[config.mk]
export PLATFORM = ihp-sg13g2
export DESIGN_NAME = data_mem_ctrl_flat
export DESIGN_NICKNAME = d
export VERILOG_FILES = /design/src/rtl/data_mem_ctrl_if.sv /design/src/rtl/data_mem_ctrl.sv /design/src/flat_wrapper.sv
export SDC_FILE = /design/constraint.sdc
export NUM_CORES = 1
export LEC_CHECK = 0
export BUFFER_PORTS_ARGS = -buffer_cell sg13g2_buf_4
export CAP_MARGIN = 20
export CORE_ASPECT_RATIO = 1.1
export CORE_MARGIN = 20
export CORE_UTILIZATION = 65
export CTS_BUF_LIST = sg13g2_buf_8
export CTS_CLUSTER_SIZE = 4
export DETAILED_ROUTE_END_ITERATION = 8
export PLACE_DENSITY = 0.83
export SLEW_MARGIN = 15
export SYNTH_ARGS = -nofsm -noshare
export SYNTH_HDL_FRONTEND = slang
export SYNTH_SLANG_ARGS = --single-unit
[constraint.sdc]
create_clock -name clk -period 3.9 [get_ports clk]
set_input_delay 0.195 -clock clk [delete_from_list [all_inputs] [get_ports clk]]
set_output_delay 0.195 -clock clk [all_outputs]
set_load 0.01 [all_outputs]
[src/rtl/data_mem_ctrl_if.sv]
// Request/response bundle for data_mem_ctrl: byte-addressed load/store
// requests with a valid/ready handshake, plus load response and status.
interface data_mem_ctrl_if #(parameter int ADDR_W = 7);
  logic              ReqValid;
  logic              ReqReady;
  logic              ReqWrite;
  logic [1:0]        ReqSize;
  logic              ReqSigned;
  logic [ADDR_W-1:0] Address;
  logic [31:0]       WriteData;
  logic              RespValid;
  logic [31:0]       ReadData;
  logic              Misaligned;
  logic              InitDone;

  modport slave (
    input  ReqValid, ReqWrite, ReqSize, ReqSigned, Address, WriteData,
    output ReqReady, RespValid, ReadData, Misaligned, InitDone
  );

  modport master (
    output ReqValid, ReqWrite, ReqSize, ReqSigned, Address, WriteData,
    input  ReqReady, RespValid, ReadData, Misaligned, InitDone
  );
endinterface

[src/rtl/data_mem_ctrl.sv]
// MEM-stage data memory: byte/half/word loads and stores, sign/zero extension,
// READ_LAT-deep read pipeline, misalignment detection, clear-on-reset pass.
module data_mem_ctrl #(
  parameter  int DEPTH    = 32,
  parameter  int READ_LAT = 1,
  localparam int IDX_W    = $clog2(DEPTH),
  localparam int ADDR_W   = IDX_W + 2
) (
  input logic          clk,
  input logic          reset,
  data_mem_ctrl_if.slave bus
);

  typedef enum logic {S_INIT, S_IDLE} state_t;

  typedef struct packed {
    logic [31:0] word;
    logic [1:0]  lane;
    logic [1:0]  size;
    logic        sgn;
  } rd_t;

  state_t           r_state, w_state_nxt;
  logic [IDX_W-1:0] r_init_idx;
  logic [31:0]      r_mem [DEPTH];

  logic [READ_LAT:1] r_vld_pipe;
  logic [31:0]       r_rdata;
  logic              r_mis;

  logic             w_rdy, w_acc, w_bad, w_ld_acc, w_st_acc, w_fin_vld;
  logic [IDX_W-1:0] w_idx;
  logic [1:0]       w_lane;
  logic [3:0]       w_be;
  logic [31:0]      w_wlanes, w_ext;
  logic [7:0]       w_byte;
  logic [15:0]      w_half;
  rd_t              w_src, w_fin;

  always_ff @(posedge clk or posedge reset) begin
    if (reset) begin
      r_state    <= S_INIT;
      r_init_idx <= '0;
    end else begin
      r_state <= w_state_nxt;
      if (r_state == S_INIT) r_init_idx <= r_init_idx + 1'b1;
    end
  end

  always_comb begin
    w_state_nxt = r_state;
    if (r_state == S_INIT && r_init_idx == IDX_W'(DEPTH - 1)) w_state_nxt = S_IDLE;
  end

  assign w_rdy    = (r_state == S_IDLE);
  assign w_idx    = bus.Address[ADDR_W-1:2];
  assign w_lane   = bus.Address[1:0];
  assign w_acc    = bus.ReqValid & w_rdy;
  assign w_bad    = (bus.ReqSize == 2'b11) ||
                    (bus.ReqSize == 2'b01 && w_lane[0]) ||
                    (bus.ReqSize == 2'b10 && w_lane != 2'b00);
  assign w_ld_acc = w_acc & ~bus.ReqWrite & ~w_bad;
  assign w_st_acc = w_acc &  bus.ReqWrite & ~w_bad;

  // Replicate store data across lanes so every enabled lane picks its own slice
  always_comb begin
    w_be     = 4'b1111;
    w_wlanes = bus.WriteData;
    case (bus.ReqSize)
      2'b00: begin
        w_be     = 4'b0001 << w_lane;
        w_wlanes = {4{bus.WriteData[7:0]}};
      end
      2'b01: begin
        w_be     = 4'b0011 << w_lane;
        w_wlanes = {2{bus.WriteData[15:0]}};
      end
      default: ;
    endcase
  end

  always_ff @(posedge clk) begin
    if (r_state == S_INIT) begin
      r_mem[r_init_idx] <= '0;
    end else if (w_st_acc) begin
      for (int k = 0; k < 4; k++)
        if (w_be[k]) r_mem[w_idx][8*k +: 8] <= w_wlanes[8*k +: 8];
    end
  end

  // Word is captured at accept; later stores cannot disturb an in-flight load
  assign w_src = {r_mem[w_idx], w_lane, bus.ReqSize, bus.ReqSigned};

  generate
    if (READ_LAT == 1) begin : g_direct
      assign w_fin     = w_src;
      assign w_fin_vld = w_ld_acc;
    end else begin : g_pipe
      rd_t r_stg [1:READ_LAT-1];
      always_ff @(posedge clk or posedge reset) begin
        if (reset) begin
          for (int k = 1; k < READ_LAT; k++) r_stg[k] <= '0;
        end else begin
          r_stg[1] <= w_src;
          for (int k = 2; k < READ_LAT; k++) r_stg[k] <= r_stg[k-1];
        end
      end
      assign w_fin     = r_stg[READ_LAT-1];
      assign w_fin_vld = r_vld_pipe[READ_LAT-1];
    end
  endgenerate

  always_comb begin
    w_byte = w_fin.word[8*w_fin.lane +: 8];
    w_half = w_fin.lane[1] ? w_fin.word[31:16] : w_fin.word[15:0];
    case (w_fin.size)
      2'b00:   w_ext = {{24{w_fin.sgn & w_byte[7]}}, w_byte};
      2'b01:   w_ext = {{16{w_fin.sgn & w_half[15]}}, w_half};
      default: w_ext = w_fin.word;
    endcase
  end

  always_ff @(posedge clk or posedge reset) begin
    if (reset) begin
      r_vld_pipe <= '0;
      r_rdata    <= '0;
      r_mis      <= 1'b0;
    end else begin
      r_vld_pipe[1] <= w_ld_acc;
      for (int k = 2; k <= READ_LAT; k++) r_vld_pipe[k] <= r_vld_pipe[k-1];
      if (w_fin_vld) r_rdata <= w_ext;
      r_mis <= w_acc & w_bad;
    end
  end

  assign bus.ReqReady   = w_rdy;
  assign bus.InitDone   = w_rdy;
  assign bus.RespValid  = r_vld_pipe[READ_LAT];
  assign bus.ReadData   = r_rdata;
  assign bus.Misaligned = r_mis;

endmodule

[src/flat_wrapper.sv]
// flat-port wrapper written by rule: the top's interface ports become plain ports
module data_mem_ctrl_flat 
#(
  parameter  int DEPTH    = 32,
  parameter  int READ_LAT = 1,
  localparam int IDX_W    = $clog2(DEPTH),
  localparam int ADDR_W   = IDX_W + 2
)
  (clk, reset, bus_ReqValid, bus_ReqWrite, bus_ReqSize, bus_ReqSigned, bus_Address, bus_WriteData, bus_ReqReady, bus_RespValid, bus_ReadData, bus_Misaligned, bus_InitDone);
  data_mem_ctrl_if #(.ADDR_W(($clog2(DEPTH) + 2))) bus_i ();
  input logic clk;
  input logic reset;
  input wire logic [$bits(bus_i.ReqValid)-1:0] bus_ReqValid;
  input wire logic [$bits(bus_i.ReqWrite)-1:0] bus_ReqWrite;
  input wire logic [$bits(bus_i.ReqSize)-1:0] bus_ReqSize;
  input wire logic [$bits(bus_i.ReqSigned)-1:0] bus_ReqSigned;
  input wire logic [$bits(bus_i.Address)-1:0] bus_Address;
  input wire logic [$bits(bus_i.WriteData)-1:0] bus_WriteData;
  output wire logic [$bits(bus_i.ReqReady)-1:0] bus_ReqReady;
  output wire logic [$bits(bus_i.RespValid)-1:0] bus_RespValid;
  output wire logic [$bits(bus_i.ReadData)-1:0] bus_ReadData;
  output wire logic [$bits(bus_i.Misaligned)-1:0] bus_Misaligned;
  output wire logic [$bits(bus_i.InitDone)-1:0] bus_InitDone;
  assign bus_i.ReqValid = bus_ReqValid;
  assign bus_i.ReqWrite = bus_ReqWrite;
  assign bus_i.ReqSize = bus_ReqSize;
  assign bus_i.ReqSigned = bus_ReqSigned;
  assign bus_i.Address = bus_Address;
  assign bus_i.WriteData = bus_WriteData;
  assign bus_ReqReady = bus_i.ReqReady;
  assign bus_RespValid = bus_i.RespValid;
  assign bus_ReadData = bus_i.ReadData;
  assign bus_Misaligned = bus_i.Misaligned;
  assign bus_InitDone = bus_i.InitDone;
  data_mem_ctrl #(.DEPTH(DEPTH), .READ_LAT(READ_LAT)) u_core (.clk(clk), .reset(reset), .bus(bus_i));
endmodule
==> out/qor.txt, run 1 <==
STATUS
----------------------------------------------------------------------------------------
Result of the run                                                           complete, but fails checks
Violations in the final reports                                             fanout limit

TIMING
----------------------------------------------------------------------------------------
Pins over their fanout limit                                                           1
# setup viols final                                                                    0
TNS Setup                                                                           0 ns
F_max                                                                          365.8 MHz
Measured slew at the worst slew-check pin                                      0.8874 ns
Final Max Tran Viols                                                                   0
Unrepaired setup endpoints after global routing                                    false
Endpoints failing hold                                                                 0
Worst clock skew on the final layout                                          0.02326 ns
Post-route minimum period                                                       2.734 ns
Worst rel slew slack                                                              0.6461
Portion of the clock cycle consumed by the worst path in the final layout         0.7010

ROUTE
----------------------------------------------------------------------------------------
Detail Route Metal4 WL                                                           8764 µm
Final WL                                                                       191200 µm
First-pass iteration count of the detailed router                                      5
Count of routing violations after the opening detailed-route iteration              1981
Metal3 wire len                                                                 84090 µm
Routed wire per std cell                                                        37.98 µm
Wire length on Metal2                                                           96470 µm
DR vias/cell                                                                       6.401
Post-route DRC violation count                                                         0
Detailed-route via count                                                          32.23k
Number of nets with antenna violations after detailed routing                          0

PLACEMENT
----------------------------------------------------------------------------------------
Quantity of I/O buffers inserted on ports                                             81
Cells after DPL                                                                     4653
Total cell area at the placement stage                                         99820 µm²
Placer congestion estimate                                                        0.5152
Final HPWL DP                                                                  141000 µm

POWER
----------------------------------------------------------------------------------------
Power density cells                                                         245.8 nW/µm²
Internal cell power                                                            0.02247 W
Part of the power in registers                                                     0.560
Switching Fraction                                                                0.1596
Maximum ir drop on the vdd rail                                                  5788 µV
Psw                                                                           0.004267 W
Clock share of power                                                               0.399
Comb pwr share                                                                     0.041
Leakage power figure                                                             3082 nW

HOLD PATH
----------------------------------------------------------------------------------------
Hold EP                                                                     u_core.r_mem[28][2]$_DFFE_PP_
Worst Hold Class                                                               in -> reg
Hold path startpoint                                                        bus_WriteData[2]
Min-Delay Path Depth                                                                   3

YOSYS
----------------------------------------------------------------------------------------
Most numerous cell in the Yosys netlist                                     sg13g2_mux2_1
Post-synth top cells                                                        1108 x sg13g2_mux2_1, 1064 x sg13g2_dfrbpq_1, 236 x sg13g2_mux4_1
Syn Std Cell Area                                                              95460 µm²
Seq cells post-synth                                                                1064
Number of instances in the synthesized netlist                                      3656
Share of synthesized area occupied by flip-flops and latches                      0.5460
Yosys top cell by area                                                      sg13g2_dfrbpq_1
Leading register cell type out of synthesis                                 sg13g2_dfrbpq_1
Number of distinct library cells after synthesis                                      41
Synth top area cells                                                        sg13g2_dfrbpq_1 55%, sg13g2_mux2_1 21%, sg13g2_mux4_1 9.4%, sg13g2_buf_8 2.6%, sg13g2_buf_4 1.7%
Synthesis warning total                                                                1
Syn avg cell area                                                              26.11 µm²
Post-synth top area share                                                         0.5460

WORST SETUP PATH
----------------------------------------------------------------------------------------
Type of destination of the critical path                                       flip-flop
Reg-to-Reg End                                                              u_core.r_mem[6][3]$_DFFE_PP_
Arrival time worst endpoint                                                      3.07 ns
Worst Path Class, Setup                                                        in -> reg
Worst endpoint required time                                                     4.24 ns
Maximum fanout along the worst path                                                    8
Slowest cell on the critical path                                           sg13g2_o21ai_1
Crit-path cells                                                             dlygate4sd3_1 -> buf_4 -> or3_1 -> a21oi_2 -> nand2_1 -> buf_1 -> buf_1 -> o21ai_1 -> buf_2 -> buf_1 -> nand2_2 -> mux2_1
Worst R2R Setup Slack                                                            1.17 ns
R2R Path Start                                                              u_core.bus.InitDone$_DFFE_PP0P_
Cell with the most instances on the worst path                              sg13g2_buf_1
Worst path max stage delay                                                       0.52 ns
Sort of element at the start of the critical path                             input port
Length in cells of the worst reg-to-reg path                                          10

CELLS AND AREA
----------------------------------------------------------------------------------------
Count of non-filler cells in the finished layout                                    5035
Fin area                                                                      108800 µm²
N_diodes                                                                               0
Total area of sequential cells                                                 52120 µm²
FILL cells                                                                          5352
Area taken by multi-input logic gates                                          36540 µm²
Total Nets Final                                                                    5053
Area grow syn2layout                                                              13.97%
Share of post-route cells with drive strength above 1                             0.1279

FLOORPLAN
----------------------------------------------------------------------------------------
Tap cells                                                                              0
Core region area                                                              144800 µm²
FP Rows                                                                              105
Die width                                                                       405.4 µm
Y dimension of the die                                                          441.9 µm
Die Area                                                                      179200 µm²
Initial standard-cell utilization of the core                                     0.6593
IO Pins                                                                               82

CTS
----------------------------------------------------------------------------------------
Clock tree from TritonCTS                                                          built
Post-CTS setup repair buffer count                                                     0
Maximum clock path buffer count                                                        4
Clock slew seen by the registers of the worst setup and hold paths               0.02 ns
Sink count of the clock tree                                                        1064
H-Tree Level Count                                                                     6
Worst-skew pair later-pin latency                                                0.47 ns
Root buffer cell                                                            sg13g2_buf_8
CTS Buf Count                                                                        347

GRT
----------------------------------------------------------------------------------------
Sum of overflow across all layers after global routing                                 0
Maximum number of pins on one net before global-route repair                          17
First-pass GRT wire length                                                     277100 µm
Vias in the first global route                                                    33.71k
Combined global-route utilization of all metal layers                             0.1356
Number of antenna violations at the first check in global routing                      0

FLOW RUN
----------------------------------------------------------------------------------------
# Max-Cap Violations                                                                   0

-- state kept, by name (all words and copies together) (netlist names) --
signal	cells
u_core.bus.InitDone	1
u_core.bus.Misaligned	1
u_core.bus.ReadData	32
u_core.bus.RespValid	1
u_core.r_init_idx	5
u_core.r_mem	1024
-- placed cells by master (no fill, tap or decap), types with 94 or more instances in the layout --
master           netlist  final
sg13g2_buf_1          77    305
sg13g2_buf_8         106    377
sg13g2_dfrbpq_1     1064   1064
sg13g2_mux2_1       1108   1108
sg13g2_mux4_1        236    236
sg13g2_nand2_2       128    128
sg13g2_nor2_1        119    119
sg13g2_o21ai_1        94     94
sg13g2_tiehi           1   1024
-- cell families (layout without fill, tap and decap cells) --
| group | Yosys count | in the layout | share of synthesized area |
|---|---|---|---|
| muxes | 1345 | 1345 | 0.3050 |
| DFF | 1064 | 1064 | 0.5460 |
| and+or+nand+nor | 567 | 567 | 0.05484 |
| buffers and inverters | 461 | 817 | 0.07111 |
| AOI/OAI and AO/OA | 213 | 213 | 0.02218 |
| xor gates and xnor gates | 5 | 5 | 0.0007603 |
| other | 1 | 1024 | 0.00007603 |
-- stage by stage --
stage          utilization  hold WS (ns)  setup WS, ns  total power, W
5_1_grt             0.7514       0.07397         1.077         0.02727
3_5_place_dp        0.6894        0.2862        0.9330         0.01614
6_report            0.7514        0.1403         1.166         0.02674
2_1_floorplan            -        0.2699         2.249         0.01586
3_3_place_gp        0.6894        0.2877         1.002         0.01613
4_1_cts             0.7511      0.002957         1.273         0.02663
-- power groups by stage --
stage	Clock, W	Combinational, W	Sequential [W]
2_1_floorplan	0	0.000798	0.0151
3_3_place_gp	0	0.00105	0.0151
3_5_place_dp	0	0.00106	0.0151
4_1_cts	0.0106	0.00106	0.0150
5_1_grt	0.0111	0.00117	0.0150
6_report	0.0107	0.00110	0.0150
-- how the worst max path moves through the flow --
stage / slack [ns] / to / start
floorplan: 2.25 / u_core.r_mem[13][29]$_DFFE_PP_ / bus_ReqSize[0]
global placement: 1.00 / u_core.bus.ReadData[0]$_DFFE_PP0P_ / bus_Address[4]
detailed placement: 0.93 / u_core.bus.ReadData[0]$_DFFE_PP0P_ / bus_Address[4]
CTS: 1.27 / u_core.r_mem[0][1]$_DFFE_PP_ / u_core.bus.InitDone$_DFFE_PP0P_
global route: 1.08 / u_core.r_mem[0][1]$_DFFE_PP_ / u_core.bus.InitDone$_DFFE_PP0P_
finish: 1.17 / u_core.r_mem[6][3]$_DFFE_PP_ / bus_Address[0]
-- final cells by class --
class | instances | area share
flip-flops and latches | 1064 | 0.4791
inverters | 32 | 0.001634
multi-input cells | 2130 | 0.3359
clock buffers | 377 | 0.08174
tie cells | 1024 | 0.06831
repair buffers | 408 | 0.03332
-- critical path, delay by kind of cell --
family / cells / cell delay [ns]
buf+inv: 6 / 1.37
simple gates: 3 / 0.67
compound gates: 2 / 0.61
mux: 1 / 0.20
-- metal layers --
metal / share of wire / global-route usage / vias to the layer above
Metal5: 0.010 / 0.004132 / -
Metal4: 0.046 / 0.007989 / 62
Metal3: 0.44 / 0.2184 / 994
Metal2: 0.50 / 0.3219 / 15230
Metal1: - / - / 15950
-- what timing repair did --
item,CTS,global route
gates resized for setup,0,0
endpoints found under the hold margin,4,1
hold buffers,2,3
Power figures use the tool's default switching activity.
==> inputs of run 2 (changes only) <==
CORE_UTILIZATION = 57   (was 65)
PLACE_DENSITY = 0.77   (was 0.83)
clock period = 2.3 ns   (was 3.9 ns; I/O delays follow)
==> out/qor.txt, run 2 (synthesis results as in run 1) <==
WORST SETUP PATH
----------------------------------------------------------------------------------------
Length in cells of the worst reg-to-reg path                                           9   -1
Worst path max stage delay                                                       0.36 ns   -0.16 ns
Kind of cell adding the most delay to the critical path                     simple AND/OR/NAND/NOR gates
Worst endpoint required time                                                     2.64 ns   -1.60 ns
Arrival time worst endpoint                                                      2.44 ns   -0.63 ns
Maximum fanout along the worst path                                                    8   unchanged
Type of destination of the critical path                                       flip-flop
Worst Path Class, Setup                                                        in -> reg
Crit-path cells                                                             dlygate4sd3_1 -> buf_4 -> a21o_2 -> a21oi_2 -> and2_2 -> mux2_2 -> nand2b_1 -> nor2_2 -> buf_1 -> nand2_2 -> mux2_1
Instance count on the critical path                                                   11   -1
Sort of element at the start of the critical path                             input port
Bufs and invs on worst path                                                            3   -3
Slowest cell on the critical path                                           sg13g2_dlygate4sd3_1

TIMING
----------------------------------------------------------------------------------------
# setup viols final                                                                    0   unchanged
Final hold slack                                                              0.06621 ns   -0.07404 ns
Worst rel slew slack                                                              0.8044   +0.1584
Measured slew at the worst slew-check pin                                      0.4903 ns   -0.3971 ns
Pins over their fanout limit                                                           1   unchanged
Final Max Tran Viols                                                                   0   unchanged
Worst clock skew on the final layout                                          0.01781 ns   -0.005451 ns
F_max                                                                          475.6 MHz
TNS Setup                                                                           0 ns   unchanged
Endpoints failing hold                                                                 0   unchanged
Portion of the clock cycle consumed by the worst path in the final layout         0.9142
Unrepaired setup endpoints after global routing                                    false
Post-route minimum period                                                       2.103 ns
PnR worst setup slack                                                          0.1973 ns   -0.9688 ns

PLACEMENT
----------------------------------------------------------------------------------------
Quantity of I/O buffers inserted on ports                                             81   unchanged
Cells after DPL                                                                     4790   +2.9%
Worst setup slack after placement                                             0.09268 ns   -0.8404 ns
Placer congestion estimate                                                        0.5012   -2.7%
Final HPWL DP                                                                  144000 µm   +2.1%

ROUTE
----------------------------------------------------------------------------------------
Count of routing violations after the opening detailed-route iteration              1729   -13%
First-pass iteration count of the detailed router                                      5   unchanged
DR vias/cell                                                                       6.218   -2.9%
Routed wire per std cell                                                        37.39 µm   -1.6%
Detailed-route via count                                                          32.16k   -0.22%
Number of nets with antenna violations after detailed routing                          0   unchanged
Final WL                                                                       193400 µm   +1.1%
Post-route DRC violation count                                                         0   unchanged

CTS
----------------------------------------------------------------------------------------
Sink count of the clock tree                                                        1064   unchanged
Number of resized instances in the post-cts repair step                                0   unchanged
Clock slew seen by the registers of the worst setup and hold paths               0.02 ns   about the same
Maximum clock path buffer count                                                        4   unchanged
Hold bufs inserted after CTS                                                           5   +3
H-Tree Level Count                                                                     6   unchanged
Clock tree from TritonCTS                                                          built
Post-CTS setup repair buffer count                                                     0   unchanged
Worst-skew pair later-pin latency                                                0.47 ns   about the same
CTS Buf Count                                                                        347   unchanged
Root buffer cell                                                            sg13g2_buf_8

CELLS AND AREA
----------------------------------------------------------------------------------------
Max reg flops                                                                       1024   unchanged
Most used cells in the layout excluding fill and tap cells                  1108 x sg13g2_mux2_1, 1064 x sg13g2_dfrbpq_1, 1024 x sg13g2_tiehi
Share of post-route cells with drive strength above 1                             0.1475   +0.01962
Register with the most flip-flops                                           u_core.r_mem
Total Nets Final                                                                    5190   +2.7%
Most common library cell in the layout ignoring fill and taps               sg13g2_mux2_1
N_diodes                                                                               0   unchanged
Area grow syn2layout                                                              15.76%
Count of non-filler cells in the finished layout                                    5172   +2.7%

FLOW RUN
----------------------------------------------------------------------------------------
# Max-Cap Violations                                                                   0   unchanged

FLOORPLAN
----------------------------------------------------------------------------------------
IO Pins                                                                               82   unchanged
Die Area                                                                      201800 µm²   +13%
Y dimension of the die                                                          469.2 µm   +6.2%
FP Rows                                                                              112   +6.7%
Tap cells                                                                              0   unchanged
Initial standard-cell utilization of the core                                     0.5785   -0.08079
Core region area                                                              165000 µm²   +14%
Die width                                                                       430.2 µm   +6.1%

STATUS
----------------------------------------------------------------------------------------
Violations in the final reports                                             fanout limit
Result of the run                                                           complete, but fails checks

GRT
----------------------------------------------------------------------------------------
Combined global-route utilization of all metal layers                             0.1219   -0.01372
Number of antenna violations at the first check in global routing                      0   unchanged
Maximum number of pins on one net before global-route repair                          17   unchanged
Sum of overflow across all layers after global routing                                 0   unchanged
Vias in the first global route                                                    34.22k   +1.5%
First-pass GRT wire length                                                     280200 µm   +1.1%

POWER
----------------------------------------------------------------------------------------
Power density cells                                                         410.6 nW/µm²   +67%
Maximum ir drop on the vdd rail                                                  9569 µV   +65%
Leakage power figure                                                             4225 nW   +37%

HOLD PATH
----------------------------------------------------------------------------------------
Worst Hold Class                                                               in -> reg
Min-Delay Path Depth                                                                   5   +2

==> run 2: worst paths after layout <==
path,to,slack [ns],start
setup / recovery,u_core.r_mem[11][24]$_DFFE_PP_,0.20,bus_ReqSize[1]
hold / removal,u_core.r_mem[0][30]$_DFFE_PP_,0.07,bus_WriteData[30]
setup reg to reg,u_core.r_mem[11][24]$_DFFE_PP_,0.23,u_core.bus.InitDone$_DFFE_PP0P_
hold reg to reg,u_core.bus.ReadData[4]$_DFFE_PP0P_,0.29,u_core.bus.ReadData[4]$_DFFE_PP0P_
max in group asynchronous,u_core.bus.ReadData[1]$_DFFE_PP0P_,1.28,reset
min in group asynchronous,u_core.bus.ReadData[24]$_DFFE_PP0P_,0.47,reset
==> run 2: metrics by stage <==
| step | utilization | cell area [µm²] | power [W] |
|---|---|---|---|
| CTS | 0.6697 | 110500 | 0.04527 |
| detailed placement | 0.6153 | 101500 | 0.02744 |
| global placement | 0.6153 | 101500 | 0.02742 |
| global route | 0.6697 | 110500 | 0.04630 |
| floorplan | - | 102900 | 0.02689 |
| finish | 0.6697 | 110500 | 0.04538 |
==> run 2: power breakdown <==
part	internal (W)	switching, W
Clock	0.0120	0.00609
Sequential	0.0253	0.0000853
Combinational	0.000894	0.00104
==> run 2: worst register-to-register path: cells and delay by family, from the launching register on <==
kind	cells	stage delay (ns)
compound gates	1	0.09
buf+inv	1	0.22
flops	1	0.19
mux	2	0.48
simple gates	5	0.96
==> run 2: layer usage <==
metal / wire [µm] / vias to the layer above / GRT usage
Metal4: 6059 / 32 / 0.003344
Metal3: 89920 / 734 / 0.2080
Metal5: 515 / - / 0.0006390
Metal1: - / 16250 / -
Metal2: 96860 / 15140 / 0.2817
==> run 2: area by class of cell <==
type	instances	area (µm²)
timing repair buffer	545	5336
tie	1024	7432
fill	7085	54500
multi-input combinational	2130	36540
inverter	32	177.8
clock buffer	377	8892
sequential	1064	52120
==> inputs of run 3 (changes only) <==
HOLD_SLACK_MARGIN = 0.08   (was unset)
REMOVE_ABC_BUFFERS = 1   (was unset)
==> out/qor.txt, run 3 (synthesis results as in run 1) <==
STATUS
----------------------------------------------------------------------------------------
Result of the run                                                           complete, but fails checks
Violations in the final reports                                             fanout limit

TIMING
----------------------------------------------------------------------------------------
Worst clock skew on the final layout                                          0.02186 ns   +0.004053 ns
Measured slew at the worst slew-check pin                                      0.5612 ns   +0.07087 ns
Post-route minimum period                                                       2.221 ns   +0.1183 ns
Final Max Tran Viols                                                                   0   unchanged
Portion of the clock cycle consumed by the worst path in the final layout         0.9656   +0.05144
Pins over their fanout limit                                                           1   unchanged
F_max                                                                          450.3 MHz   -5.3%
Worst rel slew slack                                                              0.7762   -0.02826
Unrepaired setup endpoints after global routing                                    false
# setup viols final                                                                    0   unchanged
Endpoints failing hold                                                                 0   unchanged
PnR worst setup slack                                                         0.07902 ns   -0.1183 ns

ROUTE
----------------------------------------------------------------------------------------
First-pass iteration count of the detailed router                                      5   unchanged
Wire length on Metal2                                                           97950 µm   +1.1%
Count of routing violations after the opening detailed-route iteration              1930   +12%
DR vias/cell                                                                       6.299   +1.3%
Routed wire per std cell                                                        37.55 µm   +0.43%
Metal3 wire len                                                                 89210 µm   -0.79%
Number of nets with antenna violations after detailed routing                          0   unchanged
Post-route DRC violation count                                                         0   unchanged
Detailed-route via count                                                          32.73k   +1.8%
Detail Route Metal4 WL                                                           6888 µm   +14%
Final WL                                                                       195100 µm   +0.89%

CTS
----------------------------------------------------------------------------------------
H-Tree Level Count                                                                     6   unchanged
Clock slew seen by the registers of the worst setup and hold paths               0.02 ns   about the same
CTS Buf Count                                                                        347   unchanged
Clock tree from TritonCTS                                                          built
Maximum clock path buffer count                                                        4   unchanged
Root buffer cell                                                            sg13g2_buf_8
Sink count of the clock tree                                                        1064   unchanged
Worst-skew pair later-pin latency                                                0.47 ns   about the same

FLOORPLAN
----------------------------------------------------------------------------------------
Y dimension of the die                                                          469.2 µm   unchanged
Die width                                                                       430.2 µm   unchanged
Tap cells                                                                              0   unchanged
Die Area                                                                      201800 µm²   unchanged
IO Pins                                                                               82   unchanged
Core region area                                                              165000 µm²   unchanged
Initial standard-cell utilization of the core                                     0.5785   unchanged
FP Rows                                                                              112   unchanged

GRT
----------------------------------------------------------------------------------------
Number of antenna violations at the first check in global routing                      0   unchanged
Combined global-route utilization of all metal layers                             0.1224   +0.0004776
Vias in the first global route                                                    34.45k   +0.66%
First-pass GRT wire length                                                     281600 µm   +0.52%
Metal3 Resource Use GR                                                            0.2056   -0.002441
Global-route track usage on Metal4                                              0.004242   +0.0008973
Fraction of Metal2 tracks used by global routing                                  0.2845   +0.002835
Maximum number of pins on one net before global-route repair                          17   unchanged
Busiest layer in global routing                                                   Metal2
Sum of overflow across all layers after global routing                                 0   unchanged

PLACEMENT
----------------------------------------------------------------------------------------
Cells after DPL                                                                     4797   +0.15%
Worst setup slack after placement                                            -0.04996 ns   -0.1426 ns
Placer congestion estimate                                                        0.5506   +9.9%
Total cell area at the placement stage                                        101600 µm²   about the same
Final HPWL DP                                                                  147000 µm   +2.1%
Quantity of I/O buffers inserted on ports                                             81   unchanged

HOLD PATH
----------------------------------------------------------------------------------------
Worst Hold Class                                                               in -> reg

CELLS AND AREA
----------------------------------------------------------------------------------------
Share of post-route cells with drive strength above 1                             0.1499   +0.002398
Total Nets Final                                                                    5214   +0.46%
Count of non-filler cells in the finished layout                                    5196   +0.46%
Most common library cell in the layout ignoring fill and taps               sg13g2_mux2_1
N_diodes                                                                               0   unchanged
Register with the most flip-flops                                           u_core.r_mem
Area grow syn2layout                                                              16.12%
Area taken by multi-input logic gates                                          36540 µm²   unchanged
FILL cells                                                                          6976   -1.5%
Most used cells in the layout excluding fill and tap cells                  1108 x sg13g2_mux2_1, 1064 x sg13g2_dfrbpq_1, 1024 x sg13g2_tiehi
Total area of sequential cells                                                 52120 µm²   unchanged
Fin area                                                                      110900 µm²   +0.32%
Max reg flops                                                                       1024   unchanged

POWER
----------------------------------------------------------------------------------------
Leakage power figure                                                             4217 nW   -0.19%
Maximum ir drop on the vdd rail                                                 10050 µV   +5.0%
Power density cells                                                         409.5 nW/µm²   -0.27%

WORST SETUP PATH
----------------------------------------------------------------------------------------
Maximum fanout along the worst path                                                    8   unchanged
Worst path max stage delay                                                       0.40 ns   +0.04 ns
Cell with the most instances on the worst path                              sg13g2_buf_1
Sort of element at the start of the critical path                             input port
Crit-path cells                                                             dlygate4sd3_1 -> buf_4 -> buf_1 -> inv_1 -> buf_1 -> buf_1 -> a21oi_1 -> dlygate4sd3_1 -> nor2_1 -> buf_2 -> buf_1 -> mux2_1
Worst Path Class, Setup                                                        in -> reg
Type of destination of the critical path                                       flip-flop
Worst endpoint required time                                                     2.64 ns   about the same
Slowest cell on the critical path                                           sg13g2_dlygate4sd3_1
Arrival time worst endpoint                                                      2.56 ns   +0.12 ns

FLOW RUN
----------------------------------------------------------------------------------------
# Max-Cap Violations                                                                   0   unchanged

-- run 3: path summary, 6_finish.rpt --
path | from | end | slack, ns | cells past startpoint
setup / recovery | bus_ReqSize[1] | u_core.r_mem[6][16]$_DFFE_PP_ | 0.08 | 12
hold / removal | bus_WriteData[11] | u_core.r_mem[15][11]$_DFFE_PP_ | 0.16 | 5
setup reg to reg | u_core.bus.InitDone$_DFFE_PP0P_ | u_core.r_mem[1][6]$_DFFE_PP_ | 0.23 | 9
hold reg to reg | u_core.r_init_idx[4]$_DFFE_PP0N_ | u_core.r_init_idx[4]$_DFFE_PP0N_ | 0.30 | 1
max in group asynchronous | reset | u_core.r_init_idx[2]$_DFFE_PP0N_ | 1.25 | 5
min in group asynchronous | reset | u_core.bus.ReadData[23]$_DFFE_PP0P_ | 0.42 | 3
-- run 3: repair_timing --
action,4_1_cts,5_1_grt
setup buffers,0,3
gates resized for setup,0,1
setup endpoints to repair,0,2
endpoints found under the hold margin,60,1
hold buffers,18,1
-- run 3: layout make-up --
| class | instances | share of cell area |
|---|---|---|
| clock buffer | 377 | 0.08022 |
| inverter | 32 | 0.001604 |
| multi-input combinational | 2130 | 0.3296 |
| sequential | 1064 | 0.4702 |
| tie | 1024 | 0.06704 |
| timing repair buffer | 569 | 0.05128 |
-- run 3: per-stage QoR --
| stage | TNS, ns | hold slack (ns) | util | power (W) |
|---|---|---|---|---|
| 6_report | 0 | 0.1573 | 0.6718 | 0.04540 |
| 5_1_grt | 0 | 0.08895 | 0.6718 | 0.04634 |
| 4_1_cts | 0 | 0.08016 | 0.6715 | 0.04528 |
| 3_5_place_dp | -0.09501 | 0.2943 | 0.6159 | 0.02744 |
| 3_3_place_gp | -0.01418 | 0.2892 | 0.6159 | 0.02743 |
| 2_1_floorplan | -784.50 | 0.2141 | - | 0.02650 |
-- run 3: routing by layer --
metal   part of all wire  vias to the layer above
Metal1                 -                    16290
Metal2              0.50                    15550
Metal3              0.46                      848
Metal4             0.035                       50
Metal5            0.0053                        -
-- run 3: power breakdown --
part | internal [W] | switching, W
clock network | 0.0120 | 0.00606
registers | 0.0253 | 0.000104
logic | 0.000904 | 0.00106
-- run 3: worst max-delay path: cells and delay by family --
family                 cells  cell delay (ns)
AO/OA/AOI/OAI              1             0.10
buffers and inverters      9             1.99
multiplexers               1             0.14
AND/OR/NAND/NOR            1             0.20
